**config.mk**
```make
export PLATFORM = asap7
export DESIGN_NAME = axil_memory_arbiter
export DESIGN_NICKNAME = d
export VERILOG_FILES = /design/src/rtl/axil_memory_arbiter.sv
export SDC_FILE = /design/constraint.sdc
export NUM_CORES = 1
export LEC_CHECK = 0
export ABC_AREA = 1
export BUFFER_PORTS_ARGS = -buffer_cell BUFx4_ASAP7_75t_R
export CORE_AREA = 1 1 11.4 11.6
export CORNER = TC
export CTS_CLUSTER_DIAMETER = 40
export CTS_CLUSTER_SIZE = 16
export DETAILED_ROUTE_END_ITERATION = 7
export DIE_AREA = 0 0 12.4 12.6
export PLACE_DENSITY = 0.7
export RECOVER_POWER = 50
export SETUP_SLACK_MARGIN = 10.0
export SYNTH_ARGS = -nofsm -noshare
export SYNTH_HDL_FRONTEND = slang
export SYNTH_SLANG_ARGS = --single-unit
export TNS_END_PERCENT = 10
```
**constraint.sdc**
```tcl
# times in ps, capacitances in fF
create_clock -name i_Clock -period 630 [get_ports i_Clock]
set_input_delay 0 -clock i_Clock [delete_from_list [all_inputs] [get_ports i_Clock]]
set_output_delay 0 -clock i_Clock [all_outputs]
set_load 1 [all_outputs]
```
**src/rtl/axil_memory_arbiter.sv**
```systemverilog
// Two-master, one-slave AXI-lite arbiter in front of a shared RAM.
// The instruction fetch port (read-only) and the data port (read/write)
// take turns with round-robin fairness. Only one transaction is outstanding
// at a time. Address, data and strobe are routed combinationally and never
// registered; the arbiter adds only grant state and two write-progress flags.
//
// state      | meaning
// -----------+------------------------------------------------------------
// IDLE       | no owner; all handshakes blocked; arbitrate on current valids
// INSTR_READ | instruction AR/R routed to the RAM until the R handshake
// DATA_READ  | data AR/R routed to the RAM until the R handshake
// DATA_WRITE | data AW/W/B routed to the RAM until the B handshake
//
// The state encoding is chosen so that it equals o_Grant directly.

module axil_memory_arbiter #(
    parameter int ADDR_WIDTH = 32,
    parameter int DATA_WIDTH = 32,
    localparam int STRB_WIDTH = DATA_WIDTH / 8
) (
    input  logic                  i_Clock,
    input  logic                  i_Reset,

    // instruction side, read only
    input  logic [ADDR_WIDTH-1:0] s_instr_axil_araddr,
    input  logic                  s_instr_axil_arvalid,
    output logic                  s_instr_axil_arready,
    output logic [DATA_WIDTH-1:0] s_instr_axil_rdata,
    output logic                  s_instr_axil_rvalid,
    input  logic                  s_instr_axil_rready,

    // data side, read/write
    input  logic [ADDR_WIDTH-1:0] s_data_axil_araddr,
    input  logic                  s_data_axil_arvalid,
    output logic                  s_data_axil_arready,
    output logic [DATA_WIDTH-1:0] s_data_axil_rdata,
    output logic                  s_data_axil_rvalid,
    input  logic                  s_data_axil_rready,
    input  logic [ADDR_WIDTH-1:0] s_data_axil_awaddr,
    input  logic                  s_data_axil_awvalid,
    output logic                  s_data_axil_awready,
    input  logic [DATA_WIDTH-1:0] s_data_axil_wdata,
    input  logic [STRB_WIDTH-1:0] s_data_axil_wstrb,
    input  logic                  s_data_axil_wvalid,
    output logic                  s_data_axil_wready,
    output logic [1:0]            s_data_axil_bresp,
    output logic                  s_data_axil_bvalid,
    input  logic                  s_data_axil_bready,

    // shared RAM side
    output logic [ADDR_WIDTH-1:0] m_axil_araddr,
    output logic                  m_axil_arvalid,
    input  logic                  m_axil_arready,
    input  logic [DATA_WIDTH-1:0] m_axil_rdata,
    input  logic                  m_axil_rvalid,
    output logic                  m_axil_rready,
    output logic [ADDR_WIDTH-1:0] m_axil_awaddr,
    output logic                  m_axil_awvalid,
    input  logic                  m_axil_awready,
    output logic [DATA_WIDTH-1:0] m_axil_wdata,
    output logic [STRB_WIDTH-1:0] m_axil_wstrb,
    output logic                  m_axil_wvalid,
    input  logic                  m_axil_wready,
    input  logic [1:0]            m_axil_bresp,
    input  logic                  m_axil_bvalid,
    output logic                  m_axil_bready,

    output logic [1:0]            o_Grant
);

    typedef enum logic [1:0] {
        IDLE       = 2'b00,
        INSTR_READ = 2'b01,
        DATA_READ  = 2'b10,
        DATA_WRITE = 2'b11
    } state_t;

    state_t state;
    state_t next_state;
    logic   r_Last_Data;
    logic   r_Aw_Done;
    logic   r_W_Done;

    logic   instr_req;
    logic   data_req;
    logic   grant_data;
    logic   grant_instr;
    logic   r_done;
    logic   b_done;
    logic   aw_hs;
    logic   w_hs;

    // Data wins when alone or when the instruction side was served last.
    assign instr_req   = s_instr_axil_arvalid;
    assign data_req    = s_data_axil_arvalid | s_data_axil_awvalid;
    assign grant_data  = (state == IDLE) && data_req && (!instr_req || !r_Last_Data);
    assign grant_instr = (state == IDLE) && instr_req && !grant_data;

    assign r_done = m_axil_rvalid & m_axil_rready;
    assign b_done = m_axil_bvalid & m_axil_bready;
    assign aw_hs  = m_axil_awvalid & m_axil_awready;
    assign w_hs   = m_axil_wvalid & m_axil_wready;

    // Payload is pure routing; only valid/ready are steered by the state.
    assign m_axil_awaddr      = s_data_axil_awaddr;
    assign m_axil_wdata       = s_data_axil_wdata;
    assign m_axil_wstrb       = s_data_axil_wstrb;
    assign s_instr_axil_rdata = m_axil_rdata;
    assign s_data_axil_rdata  = m_axil_rdata;
    assign s_data_axil_bresp  = m_axil_bresp;
    assign o_Grant            = state;

    // State register
    always_ff @(posedge i_Clock or posedge i_Reset) begin
        if (i_Reset) begin
            state <= IDLE;
        end else begin
            state <= next_state;
        end
    end

    // Next-state: arbitrate in IDLE, hold each grant until its final response
    always_comb begin
        next_state = state;
        case (state)
            IDLE: begin
                if (grant_data) begin
                    next_state = s_data_axil_awvalid ? DATA_WRITE : DATA_READ;
                end else if (grant_instr) begin
                    next_state = INSTR_READ;
                end
            end
            INSTR_READ: if (r_done) next_state = IDLE;
            DATA_READ:  if (r_done) next_state = IDLE;
            DATA_WRITE: if (b_done) next_state = IDLE;
            default:    next_state = IDLE;
        endcase
    end

    // Round-robin memory and write-channel progress flags
    always_ff @(posedge i_Clock or posedge i_Reset) begin
        if (i_Reset) begin
            r_Last_Data <= 1'b0;
            r_Aw_Done   <= 1'b0;
            r_W_Done    <= 1'b0;
        end else begin
            if (grant_data) begin
                r_Last_Data <= 1'b1;
            end else if (grant_instr) begin
                r_Last_Data <= 1'b0;
            end

            if (state != DATA_WRITE || b_done) begin
                r_Aw_Done <= 1'b0;
                r_W_Done  <= 1'b0;
            end else begin
                if (aw_hs) r_Aw_Done <= 1'b1;
                if (w_hs)  r_W_Done  <= 1'b1;
            end
        end
    end

    // Output routing: connect only the owner's channels, everything else idle
    always_comb begin
        s_instr_axil_arready = 1'b0;
        s_instr_axil_rvalid  = 1'b0;
        s_data_axil_arready  = 1'b0;
        s_data_axil_rvalid   = 1'b0;
        s_data_axil_awready  = 1'b0;
        s_data_axil_wready   = 1'b0;
        s_data_axil_bvalid   = 1'b0;
        m_axil_araddr        = s_data_axil_araddr;
        m_axil_arvalid       = 1'b0;
        m_axil_rready        = 1'b0;
        m_axil_awvalid       = 1'b0;
        m_axil_wvalid        = 1'b0;
        m_axil_bready        = 1'b0;
        case (state)
            INSTR_READ: begin
                m_axil_araddr        = s_instr_axil_araddr;
                m_axil_arvalid       = s_instr_axil_arvalid;
                s_instr_axil_arready = m_axil_arready;
                s_instr_axil_rvalid  = m_axil_rvalid;
                m_axil_rready        = s_instr_axil_rready;
            end
            DATA_READ: begin
                m_axil_araddr       = s_data_axil_araddr;
                m_axil_arvalid      = s_data_axil_arvalid;
                s_data_axil_arready = m_axil_arready;
                s_data_axil_rvalid  = m_axil_rvalid;
                m_axil_rready       = s_data_axil_rready;
            end
            DATA_WRITE: begin
                // Each address/data beat is forwarded exactly once.
                m_axil_awvalid      = s_data_axil_awvalid & ~r_Aw_Done;
                s_data_axil_awready = m_axil_awready & ~r_Aw_Done;
                m_axil_wvalid       = s_data_axil_wvalid & ~r_W_Done;
                s_data_axil_wready  = m_axil_wready & ~r_W_Done;
                s_data_axil_bvalid  = m_axil_bvalid;
                m_axil_bready       = s_data_axil_bready;
            end
            default: ;
        endcase
    end

endmodule

```
# Yosys cells after proc, flatten, opt, wreduce, memory -nomap -nowiden

Cells that the tools add are included.

RAM bits: 0
Flip-flop bits (word level): 5
Logic and storage cells: 62
Bits of input ports: 180
Bits in latches: 0
Bits in read-only memories: 0
Output and inout port bits: 180
Memories kept: 0

Equal/unequal tests: 7
$add $sub $neg: 0
Div/mod/pow operators: 0
$mul: 0
Shift operators: 0
Reduce and logical (&&, ||, !) cells: 15
Bitwise logic cells: 11
Order comparisons: 0
Mux-type cells: 25

Operators with widths:

| operator                                            | count |
|---|---|
| two-way mux 32 bit                                  | 1 |
| two-way mux 1 bit                                   | 17 |
| AND 1 bit                                           | 8 |
| two-way mux 2 bit                                   | 4 |
| case mux 2 bit (3 select lines)                     | 1 |
| nonzero test 2 bit                                  | 3 |
| equality test 2 bit, second input constant          | 2 |
| logical AND 1 bit                                   | 4 |
| != test 2 bit, second input constant                | 2 |
| case mux 1 bit (2 select lines)                     | 2 |
| logical NOT 1 bit                                   | 3 |
| != test 3 bit, second input constant                | 1 |
| AND reduction 3 bit                                 | 1 |
| equality test 2 x 1 -> 1 bit, second input constant | 1 |
| logical NOT 2 bit                                   | 1 |
| logical OR 1 bit                                    | 2 |
| != test 2 x 1 -> 1 bit, second input constant       | 1 |
| inverter 1 bit                                      | 2 |
| OR reduction 2 bit                                  | 1 |
| OR 1 bit                                            | 1 |

# Depth between registers and ports, before layout

Gate-level depths: netlist (run 1).

Depth in word-level cells: 8
Mapped depth: 9
Depth with buffers taken out: 8

# Least setup slack after synthesis (run 1)

OpenSTA, ideal clock, no wires.

Kind: register to register
Start point: register state[1] (netlist: o_Grant[1])
End point: register state[0] (netlist: o_Grant[0])
Slack: 414.5 ps
Required time: 609.2 ps
Library setup time: 20.8 ps
Clock period less this slack: 215.5 ps
Cell stages (with the launch flop): 8
Path buffers: 2
Data arrival time: 194.8 ps
Cells stage by stage: DFFASRHQNx1 > BUFx12f > BUFx12f > NAND2x1 > OAI21x1 > AOI21x1 > NAND2x1 > NAND2x2

Longest elaborated chain between the ends: 7
Elaborated cells between the ends (all ways): 20
Those cells by class: 6 x eq/ne; 4 x mux; 2 x bitwise; 8 x reduce/logical

Ends and longest elaborated chain:

| element                                                     | line | source |
|---|---|---|
| start: declaration                                          | 78   | `state_t state;` |
| start signal: assignment                                    | 118  | `state <= next_state;` |
| branches (longest 7 deep; another with AND reduction 3 bit) | n/a  |  |

Parallel ways; which one is timed is not known.
A chain may end at the register's enable or synchronous reset.

# Final worst setup path (run 1)

Start point: register state[1] (netlist: o_Grant[1])
End point: output m_axil_arvalid

Longest elaborated chain between the ends: 2
Elaborated cells between the ends (all ways): 3
Those cells by class: 2 x eq/ne; 1 x mux

Ends and longest elaborated chain:

| element                                                                    | line | source |
|---|---|---|
| equality test 2 bit / equality test 2 x 1 -> 1 bit (equally long branches) | 178  | `case (state)` |
| case mux 1 bit (2 select lines) (*)                                        | 178  |  |
| end: declaration                                                           | 52   | `output logic m_axil_arvalid,` |

Every way passes the cells marked *; elsewhere a longest branch is shown, timed or not.

==> results.py, run 1 <==
metrics = {
    "yosys": {
        "synth_cells": 271,
        "yosysUniqueCellTypes": 24,
        "ys_warn_count": 1,
        "synth-seq-area-share": 0.0783,
        "ys_ff_latch": 5,
        "synth_area_sq_um": 24.2,
        "avgSynthCellArea_sq_um": 0.0894,
    },
    "layout": {
        "diodes": 0,
        "final_cells": 338,
        "drive_gt1_frac": 0.557,
        "nNetsFinal": 443,
        "syn2layout_area_growth_pct": 18.2,
        "n_fill_cell": 477,
    },
    "place": {
        "pre_cts_ws_ps": 243,
        "dp_hpwl_um": 581,
        "post-place-cells": 328,
        "place_congestion": 0.537,
        "port_buffers": 123,
    },
    "sta": {
        "fin_tns_setup_ps": 0,
        "rsz0062_at_grt": "false",
        "drv_slew": 0,
        "worst_pin_slew_ps": 217,
        "setup_viol": 0,
        "min_period_ps": 383,
        "hold_viol_final": 0,
        "fmax_mhz": 2610,
        "worst_slack_ps": 247,
        "finClkSkew_ps": 1.41,
        "slew_headroom": 0.323,
        "min_period_over_period": 0.608,
    },
    "clock_network": {
        "clk_pin_slew_worst_paths_ps": 12,
        "clk_latency_ps": 36,
        "cts_max_level": 1,
        "holdBufCountCts": 6,
        "clk_path_buf_depth": 2,
        "cts_inserted_buffers": 3,
        "cts_tree": "done",
        "cts_sinks": 5,
        "post_cts_resize_count": 0,
        "root_buffer": "BUFx2",
        "postCtsSetupRepairBufs": 0,
    },
    "floorplan": {
        "die-area_sq_um": 156,
        "die_w_um": 12.4,
        "start_util": 0.228,
        "io-pin-count": 360,
        "num_rows": 38,
        "core-area_sq_um": 106,
        "die_height_um": 12.6,
    },
    "critical_path": {
        "r2r-end": "o_Grant[0]",
        "path_cells": "NAND2x2 > INVx3 > AO22x1 > BUFx4",
        "cp.arrival_ps": 383,
        "crit_slowest_cell": "DFFASRHQNx1",
        "critPathCapture": "m_axil_arvalid",
        "critPathCaptureType": "output pin",
        "reg2reg_slack_ps": 249,
        "critical_path_class": "reg2out",
        "critical_path.top_delay_family": "flip-flops",
        "crit_path_start": "o_Grant[1]",
        "worst-path-buf-inv": 2,
        "rr_worst_depth": 7,
        "crit_fanout": 34,
        "cp.depth": 4,
        "crit_required_ps": 630,
        "r2r_start": "o_Grant[1]",
        "max_stage_delay_ps": 140,
        "start_kind": "register",
    },
    "power_and_ir_drop": {
        "ir_drop_uv": 1660,
        "p_int_uw": 113,
        "clkPwrFrac": 0.051,
        "p_per_area_nw_per_um2": 7050,
        "seq_power_share": 0.120,
        "switching_share": 0.441,
        "cellLeakagePower_nw": 25.8,
        "power_uw": 202,
        "p_sw_uw": 89.1,
        "combPwrFrac": 0.830,
    },
    "drt": {
        "final_antenna_net_count": 0,
        "viasPerCell": 5.99,
        "num_vias": 2024,
        "drt-total-wl_um": 693,
        "routedWlPerCell_um": 2.05,
        "drc_errors": 0,
        "drt_iter0_markers": 20,
        "firstDrtPassIters": 2,
    },
    "grt": {
        "grt_max_degree": 41,
        "grt_overflow_total": 0,
        "gr-usage-all-layers": 0.0505,
        "grt_pass1_wl_um": 1030,
        "first_global_vias": 2045,
    },
    "hold_path": {
        "holdCritStartpoint": "s_data_axil_wdata[1]",
        "min_path_type": "in2out",
        "hold_depth": 0,
    },
    "status": {
        "status": "complete, no violations",
    },
    "flow_run": {
        "maxCapViolCount": 0,
    },
}
==> cells in the mapped netlist, drive strengths merged <==
cell type,instances,area share
BUF,147,0.47
AND3,40,0.14
AO21,33,0.12
INV,13,0.028
NAND2,11,0.047
DFFASRHQN,5,0.078
AOI21,4,0.019
NOR2,4,0.019
OAI21,4,0.019
NAND3,3,0.020
AND2,2,0.0072
AO221,1,0.0060
AO22,1,0.0054
AO31,1,0.0096
NOR3,1,0.0066
TIEHI,1,0.0018
==> state kept, by name, indices dropped and copies added (netlist names) <==
name and flops:
o_Grant 2, r_Aw_Done 1, r_W_Done 1, r_Last_Data 1
==> power by group through the flow <==
stage          combinational (mW)  clock, mW  sequential (mW)
6_report                    0.168     0.0102           0.0241
5_1_grt                     0.177     0.0109           0.0250
4_1_cts                     0.171     0.0104           0.0244
3_5_place_dp                0.170          0           0.0245
3_3_place_gp                0.168          0           0.0243
2_1_floorplan               0.140          0           0.0146
==> area by class of cell <==
type                    count  area (sq um)  share of cell area
tie cells                   5         0.219             0.00764
multi-input cells         105          10.2               0.358
clock buffers               4         0.292              0.0102
well taps                  76          2.22              0.0774
inverters                  13         0.685              0.0239
repair buffers            130          13.1               0.457
flip-flops and latches      5          1.90              0.0662
==> placed cells by master, fill, tap and decap left out, drive strengths merged <==
master     instances
AO21              33
NOR2               4
NAND3              3
AO22               1
AOI21              4
AO31               1
OAI21              4
NAND2             11
AO221              1
DFFASRHQN          5
AND3              40
TIEHI              5
INV               13
BUF              134
AND2               2
NOR3               1
==> worst min path at each step <==
stage	slack, ps	endpoint
after global routing	0.02	m_axil_wdata[18]
after global placement	0.02	m_axil_awaddr[11]
after detailed placement	0.02	m_axil_awaddr[11]
final	0.02	m_axil_wdata[1]
after CTS	0.02	m_axil_awaddr[11]
after floorplan	-10	o_Grant[0]
==> routing by layer <==
layer / routed length (um) / up-vias / global-route usage
M5: 102 / 78 / 0.0385
M2: 198 / 843 / 0.0832
M7: 0 / - / 0
M6: 33 / 2 / 0.0278
M3: 246 / 173 / 0.0831
M4: 111 / 208 / 0.0329
M1: - / 720 / -
==> per-stage QoR <==
step | hold WS, ps | utilization | instance area (sq um)
3_3_place_gp | 0.0207 | 0.262 | 27.9
4_1_cts | 0.0207 | 0.269 | 28.6
6_report | 0.0204 | 0.269 | 28.6
5_1_grt | 0.0226 | 0.269 | 28.6
3_5_place_dp | 0.0207 | 0.262 | 27.9
2_1_floorplan | -10.5 | - | 24.4
==> kinds of logic (layout without fill, tap and decap cells) <==
kind of cell	Yosys count	in the layout	synth area share
buffers and inverters	160	147	0.497
AND/OR/NAND/NOR	61	61	0.244
AO/OA/AOI/OAI	44	44	0.179
flip-flops	5	5	0.0783
other	1	5	0.00181
Power figures use the tool's default switching activity.
==> run 2, diff against run 1 <==
Settings changed: PLACE_DENSITY 0.7 to 0.72.
Clock period 630 ps to 310 ps, I/O delays scaled along.
==> run 2 against run 1 <==
  * Setup slack worse by 210 ps
  * Wire length down 1.7%
  * Power up 120%
  * Sequential cell count unchanged
  * Sequential power up 29%
  * Sequential share of layout area down 0.16 points
  * Die area unchanged
  * Utilization up 0.67 points
  * Clock skew up 0.92 ps
  * Via count up 3.8%
  * Critical path depth up 1
  * Largest cell class unchanged
  * Largest power group unchanged
==> results.py, run 2 (synthesis results as in run 1) <==
metrics = {
    "layout": {
        "syn2layout_area_growth_pct": 21.2,
        "largest_reg_flops": 2,
        "postLayoutCoreUtil": 0.276,
        "final_cell_mix": "123 x BUFx4, 40 x AND3x1, 33 x AO21x1",
        "final_cells": 344,
        "diodes": 0,
        "mostFrequentLayoutCell": "BUFx4",
        "nNetsFinal": 449,
        "n_fill_cell": 498,
        "drive_gt1_frac": 0.567,
    },
    "sta": {
        "hold_viol_final": 0,
        "finClkSkew_ps": 2.33,
        "rsz0062_at_grt": "false",
        "setup_viol": 0,
        "min_period_over_period": 0.882,
        "fmax_mhz": 3660,
        "drv_slew": 0,
        "min_period_ps": 273,
        "slew_headroom": 0.813,
        "fin_tns_setup_ps": 0,
        "worst_pin_slew_ps": 59.9,
    },
    "drt": {
        "viasPerCell": 6.10,
        "drt_iter0_markers": 12,
        "wl_m2_um": 205,
        "num_vias": 2100,
        "wl_m4_um": 96,
        "wl_m3_um": 263,
        "final_antenna_net_count": 0,
        "firstDrtPassIters": 3,
        "drt-total-wl_um": 681,
        "routedWlPerCell_um": 1.98,
        "drc_errors": 0,
    },
    "hold_path": {
        "min_path_type": "in2out",
    },
    "grt": {
        "first_global_vias": 2087,
        "grt_max_degree": 40,
        "gr-usage-m4": 0.0251,
        "use_m3": 0.0844,
        "globalRoutem2Util": 0.0898,
        "grt_pass1_wl_um": 1010,
        "gr-usage-all-layers": 0.0491,
        "grt_most_used_layer": "M2",
        "grt_overflow_total": 0,
    },
    "floorplan": {
        "core-area_sq_um": 106,
        "start_util": 0.228,
        "io-pin-count": 360,
        "die_w_um": 12.4,
        "die-area_sq_um": 156,
        "die_height_um": 12.6,
        "num_rows": 38,
    },
    "clock_network": {
        "clk_pin_slew_worst_paths_ps": 15,
        "post_cts_resize_count": 0,
        "cts_inserted_buffers": 3,
        "cts_tree": "done",
        "cts_max_level": 1,
        "cts_sinks": 5,
        "root_buffer": "BUFx2",
        "clk_path_buf_depth": 2,
        "clk_latency_ps": 36,
    },
    "critical_path": {
        "critical_path_class": "reg2out",
        "crit_fanout": 39,
        "reg2reg_slack_ps": 68,
        "crit_required_ps": 310,
        "start_kind": "register",
        "cp.arrival_ps": 273,
        "critPathCaptureType": "output pin",
    },
    "power_and_ir_drop": {
        "p_per_area_nw_per_um2": 14900,
        "cellLeakagePower_nw": 26.9,
        "ir_drop_uv": 3020,
    },
    "place": {
        "dp_hpwl_um": 580,
        "post-place-cells": 331,
        "place_congestion": 0.518,
        "port_buffers": 123,
    },
    "flow_run": {
        "maxCapViolCount": 0,
    },
    "status": {
        "status": "complete, no violations",
    },
}
## run 2: cell types whose count changed in the layout (fill, tap and decap cells not counted), sizes merged
cell  previous run  this run
BUF            134       140
## run 2: repair_timing
action | 4_1_cts | 5_1_grt
pin swaps | 0 | 0
hold endpoints to repair | 7 | 0
setup buffers | 1 | 2
setup endpoints to repair | 3 | 16
hold buffers | 6 | 0
## run 2: final timing paths
check | start | end | cells after the start
min reg2reg | r_Aw_Done | r_Aw_Done | 1
min | s_data_axil_wdata[28] | m_axil_wdata[28] | 0
min in group asynchronous | i_Reset | r_Aw_Done | 4
max reg2reg | o_Grant[1] | o_Grant[0] | 8
max | o_Grant[1] | m_axil_araddr[9] | 5
max in group asynchronous | i_Reset | r_Last_Data | 4
## run 2: where the power goes
part / internal, mW / total [mW] / switching, mW
registers: 0.0253 / 0.0312 / 0.00584
clock network: 0.0233 / 0.0321 / 0.00880
logic: 0.203 / 0.373 / 0.170
## run 2: worst max-delay path: stages, from the launching register on
cell,delay [ps]
DFFASRHQNx1,69
BUFx6f,41
NAND2x2,30
BUFx3,37
AO21x1,27
BUFx4,25
## run 2: layout make-up
class,instances,area (sq um),area share
tie,5,0.219,0.00745
clock buffer,4,0.423,0.0144
sequential,5,1.90,0.0646
timing repair buffer,136,13.7,0.465
tap,76,2.22,0.0755
inverter,13,0.685,0.0233
multi-input combinational,105,10.2,0.349
## run 2: layer usage
layer | vias to the layer above | share of wire
M1 | 732 | -
M2 | 917 | 0.30
M3 | 154 | 0.39
M4 | 231 | 0.14
M5 | 66 | 0.13
M6 | 0 | 0.041
M7 | - | 0
## run 2: stage by stage
step	worst slack, ps	instance area, sq um	total power, mW	hold slack (ps)
floorplan	94.5	24.4	0.313	-10.5
global placement	45.8	28.2	0.397	0.0207
detailed placement	38.7	28.2	0.400	0.0207
CTS	16.8	29.2	0.436	0.0207
global route	25.6	29.3	0.457	0.0226
finish	36.5	29.3	0.437	0.0206
==> run 3, diff against run 2 <==
Settings changed: PLACE_DENSITY 0.72 to not set, PLACE_DENSITY_LB_ADDON set to 0.2, SETUP_SLACK_MARGIN 10.0 to 2.0.
Clock period 310 ps to 236 ps, I/O delays scaled along.
==> run 3 against run 2 <==
  * Worst hold slack barely moved
  * Sequential share of layout area shrank 0.30 points
  * Critical path depth is the same
  * Highest routed layer unchanged
  * Wire length increased by 5.4%
  * Clock-buffer cell count did not move
  * Combinational power rose by 49%
  * Power grew 43%
  * Setup slack worse by 31 ps
  * Design area increased by 4.8%
  * Critical path type unchanged
==> results.py, run 3 (synthesis results as in run 1) <==
metrics = {
    "status": {
        "status": "complete, no violations",
    },
    "drt": {
        "firstDrtPassIters": 2,
        "routedWlPerCell_um": 2.03,
        "drc_errors": 0,
        "num_vias": 2107,
        "drt_iter0_markers": 20,
        "final_antenna_net_count": 0,
        "drt-total-wl_um": 718,
        "viasPerCell": 5.97,
    },
    "place": {
        "place_congestion": 0.495,
        "dp_hpwl_um": 597,
        "pre_cts_ws_ps": 3.97,
        "port_buffers": 123,
        "dpl-instance-area_sq_um": 28.7,
    },
    "critical_path": {
        "crit_slowest_cell": "DFFASRHQNx1",
        "path_cells": "INVx4 > NAND2x2 > BUFx6f > AO21x1 > BUFx4",
        "crit_required_ps": 236,
        "critPathCapture": "m_axil_araddr[0]",
        "r2r_start": "o_Grant[0]",
        "r2r-end": "o_Grant[0]",
        "reg2reg_slack_ps": 15,
        "critical_path_class": "reg2out",
        "start_kind": "register",
        "critPathCaptureType": "output pin",
        "rr_worst_depth": 8,
        "max_stage_delay_ps": 72,
        "cp.arrival_ps": 230,
        "crit_path_start": "o_Grant[0]",
        "crit_fanout": 18,
    },
    "sta": {
        "worst_pin_slew_ps": 44.4,
        "setup_viol": 0,
        "min_period_over_period": 0.975,
        "worst_slack_ps": 5.89,
        "fmax_mhz": 4350,
        "drv_slew": 0,
        "hold_viol_final": 0,
        "slew_headroom": 0.861,
        "rsz0062_at_grt": "true",
        "min_period_ps": 230,
        "fin_tns_setup_ps": 0,
        "finClkSkew_ps": 1.41,
    },
    "power_and_ir_drop": {
        "cellLeakagePower_nw": 29.2,
        "p_per_area_nw_per_um2": 20300,
        "ir_drop_uv": 4720,
    },
    "floorplan": {
        "die-area_sq_um": 156,
        "die_w_um": 12.4,
        "io-pin-count": 360,
        "core-area_sq_um": 106,
        "num_rows": 38,
        "die_height_um": 12.6,
        "start_util": 0.228,
    },
    "layout": {
        "syn2layout_area_growth_pct": 27.0,
        "diodes": 0,
        "mostFrequentLayoutCell": "BUFx4",
        "final_cell_mix": "115 x BUFx4, 40 x AND3x1, 33 x AO21x1",
        "drive_gt1_frac": 0.585,
        "largest_reg_flops": 2,
        "nNetsFinal": 458,
        "fin_area_sq_um": 30.8,
    },
    "clock_network": {
        "cts_sinks": 5,
        "cts_inserted_buffers": 3,
        "clk_path_buf_depth": 2,
        "cts_max_level": 1,
        "cts_tree": "done",
        "root_buffer": "BUFx2",
        "clk_latency_ps": 35,
        "clk_pin_slew_worst_paths_ps": 12,
    },
    "hold_path": {
        "holdCritStartpoint": "s_data_axil_awaddr[9]",
        "min_path_type": "in2out",
    },
    "grt": {
        "grt_max_degree": 36,
        "gr-usage-all-layers": 0.0510,
        "grt_overflow_total": 0,
        "first_global_vias": 1951,
        "grt_pass1_wl_um": 1030,
    },
    "flow_run": {
        "maxCapViolCount": 0,
    },
}
run 3: cell types whose count changed in the layout (fill, tap and decap cells not counted):
| cell | change |
|---|---|
| BUFx10 | -1 |
| BUFx12f | +2 |
| BUFx2 | +1 |
| BUFx3 | +3 |
| BUFx4 | -8 |
| BUFx4f | +8 |
| BUFx6f | +4 |
| NOR2x1 | -1 |
| NOR2x2 | +1 |
run 3: timing repair:
| action | 4_1_cts | 5_1_grt |
|---|---|---|
| gates resized for setup | 10 | 14 |
| pin swaps | 1 | 4 |
| setup buffers | 4 | 2 |
| gates cloned | 0 | 1 |
| setup endpoints to repair | 35 | 37 |
| hold buffers | 6 | 0 |
| endpoints found under the hold margin | 7 | 0 |
run 3: power by group:
part	total [mW]	internal, mW	switching (mW)
clock	0.0266	0.0169	0.00970
combinational	0.557	0.316	0.241
sequential	0.0399	0.0333	0.00658
total	0.623	0.366	0.257
run 3: worst min-delay path by stage:
stage,endpoint,slack [ps],cells after the start
2_1_floorplan,o_Grant[0],-10,1
3_3_place_gp,m_axil_awaddr[11],0.02,0
3_5_place_dp,m_axil_awaddr[11],0.02,0
4_1_cts,m_axil_awaddr[11],0.02,0
5_1_grt,m_axil_awaddr[23],0.02,0
6_report,m_axil_awaddr[9],0.02,0
run 3: area by class of cell:
| type | count | area, sq um |
|---|---|---|
| Clock buffer | 4 | 0.292 |
| Fill cell | 539 | 75.6 |
| Inverter | 13 | 0.685 |
| Multi-Input combinational cell | 105 | 10.3 |
| Sequential cell | 5 | 1.90 |
| Tap cell | 76 | 2.22 |
| Tie cell | 5 | 0.219 |
| Timing Repair Buffer | 145 | 15.1 |
run 3: through the flow:
stage               hold slack, ps  utilization  std cells  power [mW]
floorplan                    -10.5            -        275       0.412
global placement            0.0207        0.270        336       0.548
detailed placement          0.0207        0.270        336       0.545
CTS                         0.0207        0.284        350       0.607
global route                0.0225        0.289        353       0.656
finish                      0.0206        0.289        353       0.623
run 3: worst max-delay path, delay by kind of cell (launching register included):
kind	cells	cell delay, ps
DFF	1	72
AOI/OAI and AO/OA	1	24
and+or+nand+nor	1	18
buffers and inverters	3	76
run 3: layer usage:
layer / global-route usage / wire length [um]
M2: 0.0970 / 227
M3: 0.0848 / 266
M4: 0.0256 / 106
M5: 0.0375 / 100
M6: 0.0176 / 18
M7: 0 / 0
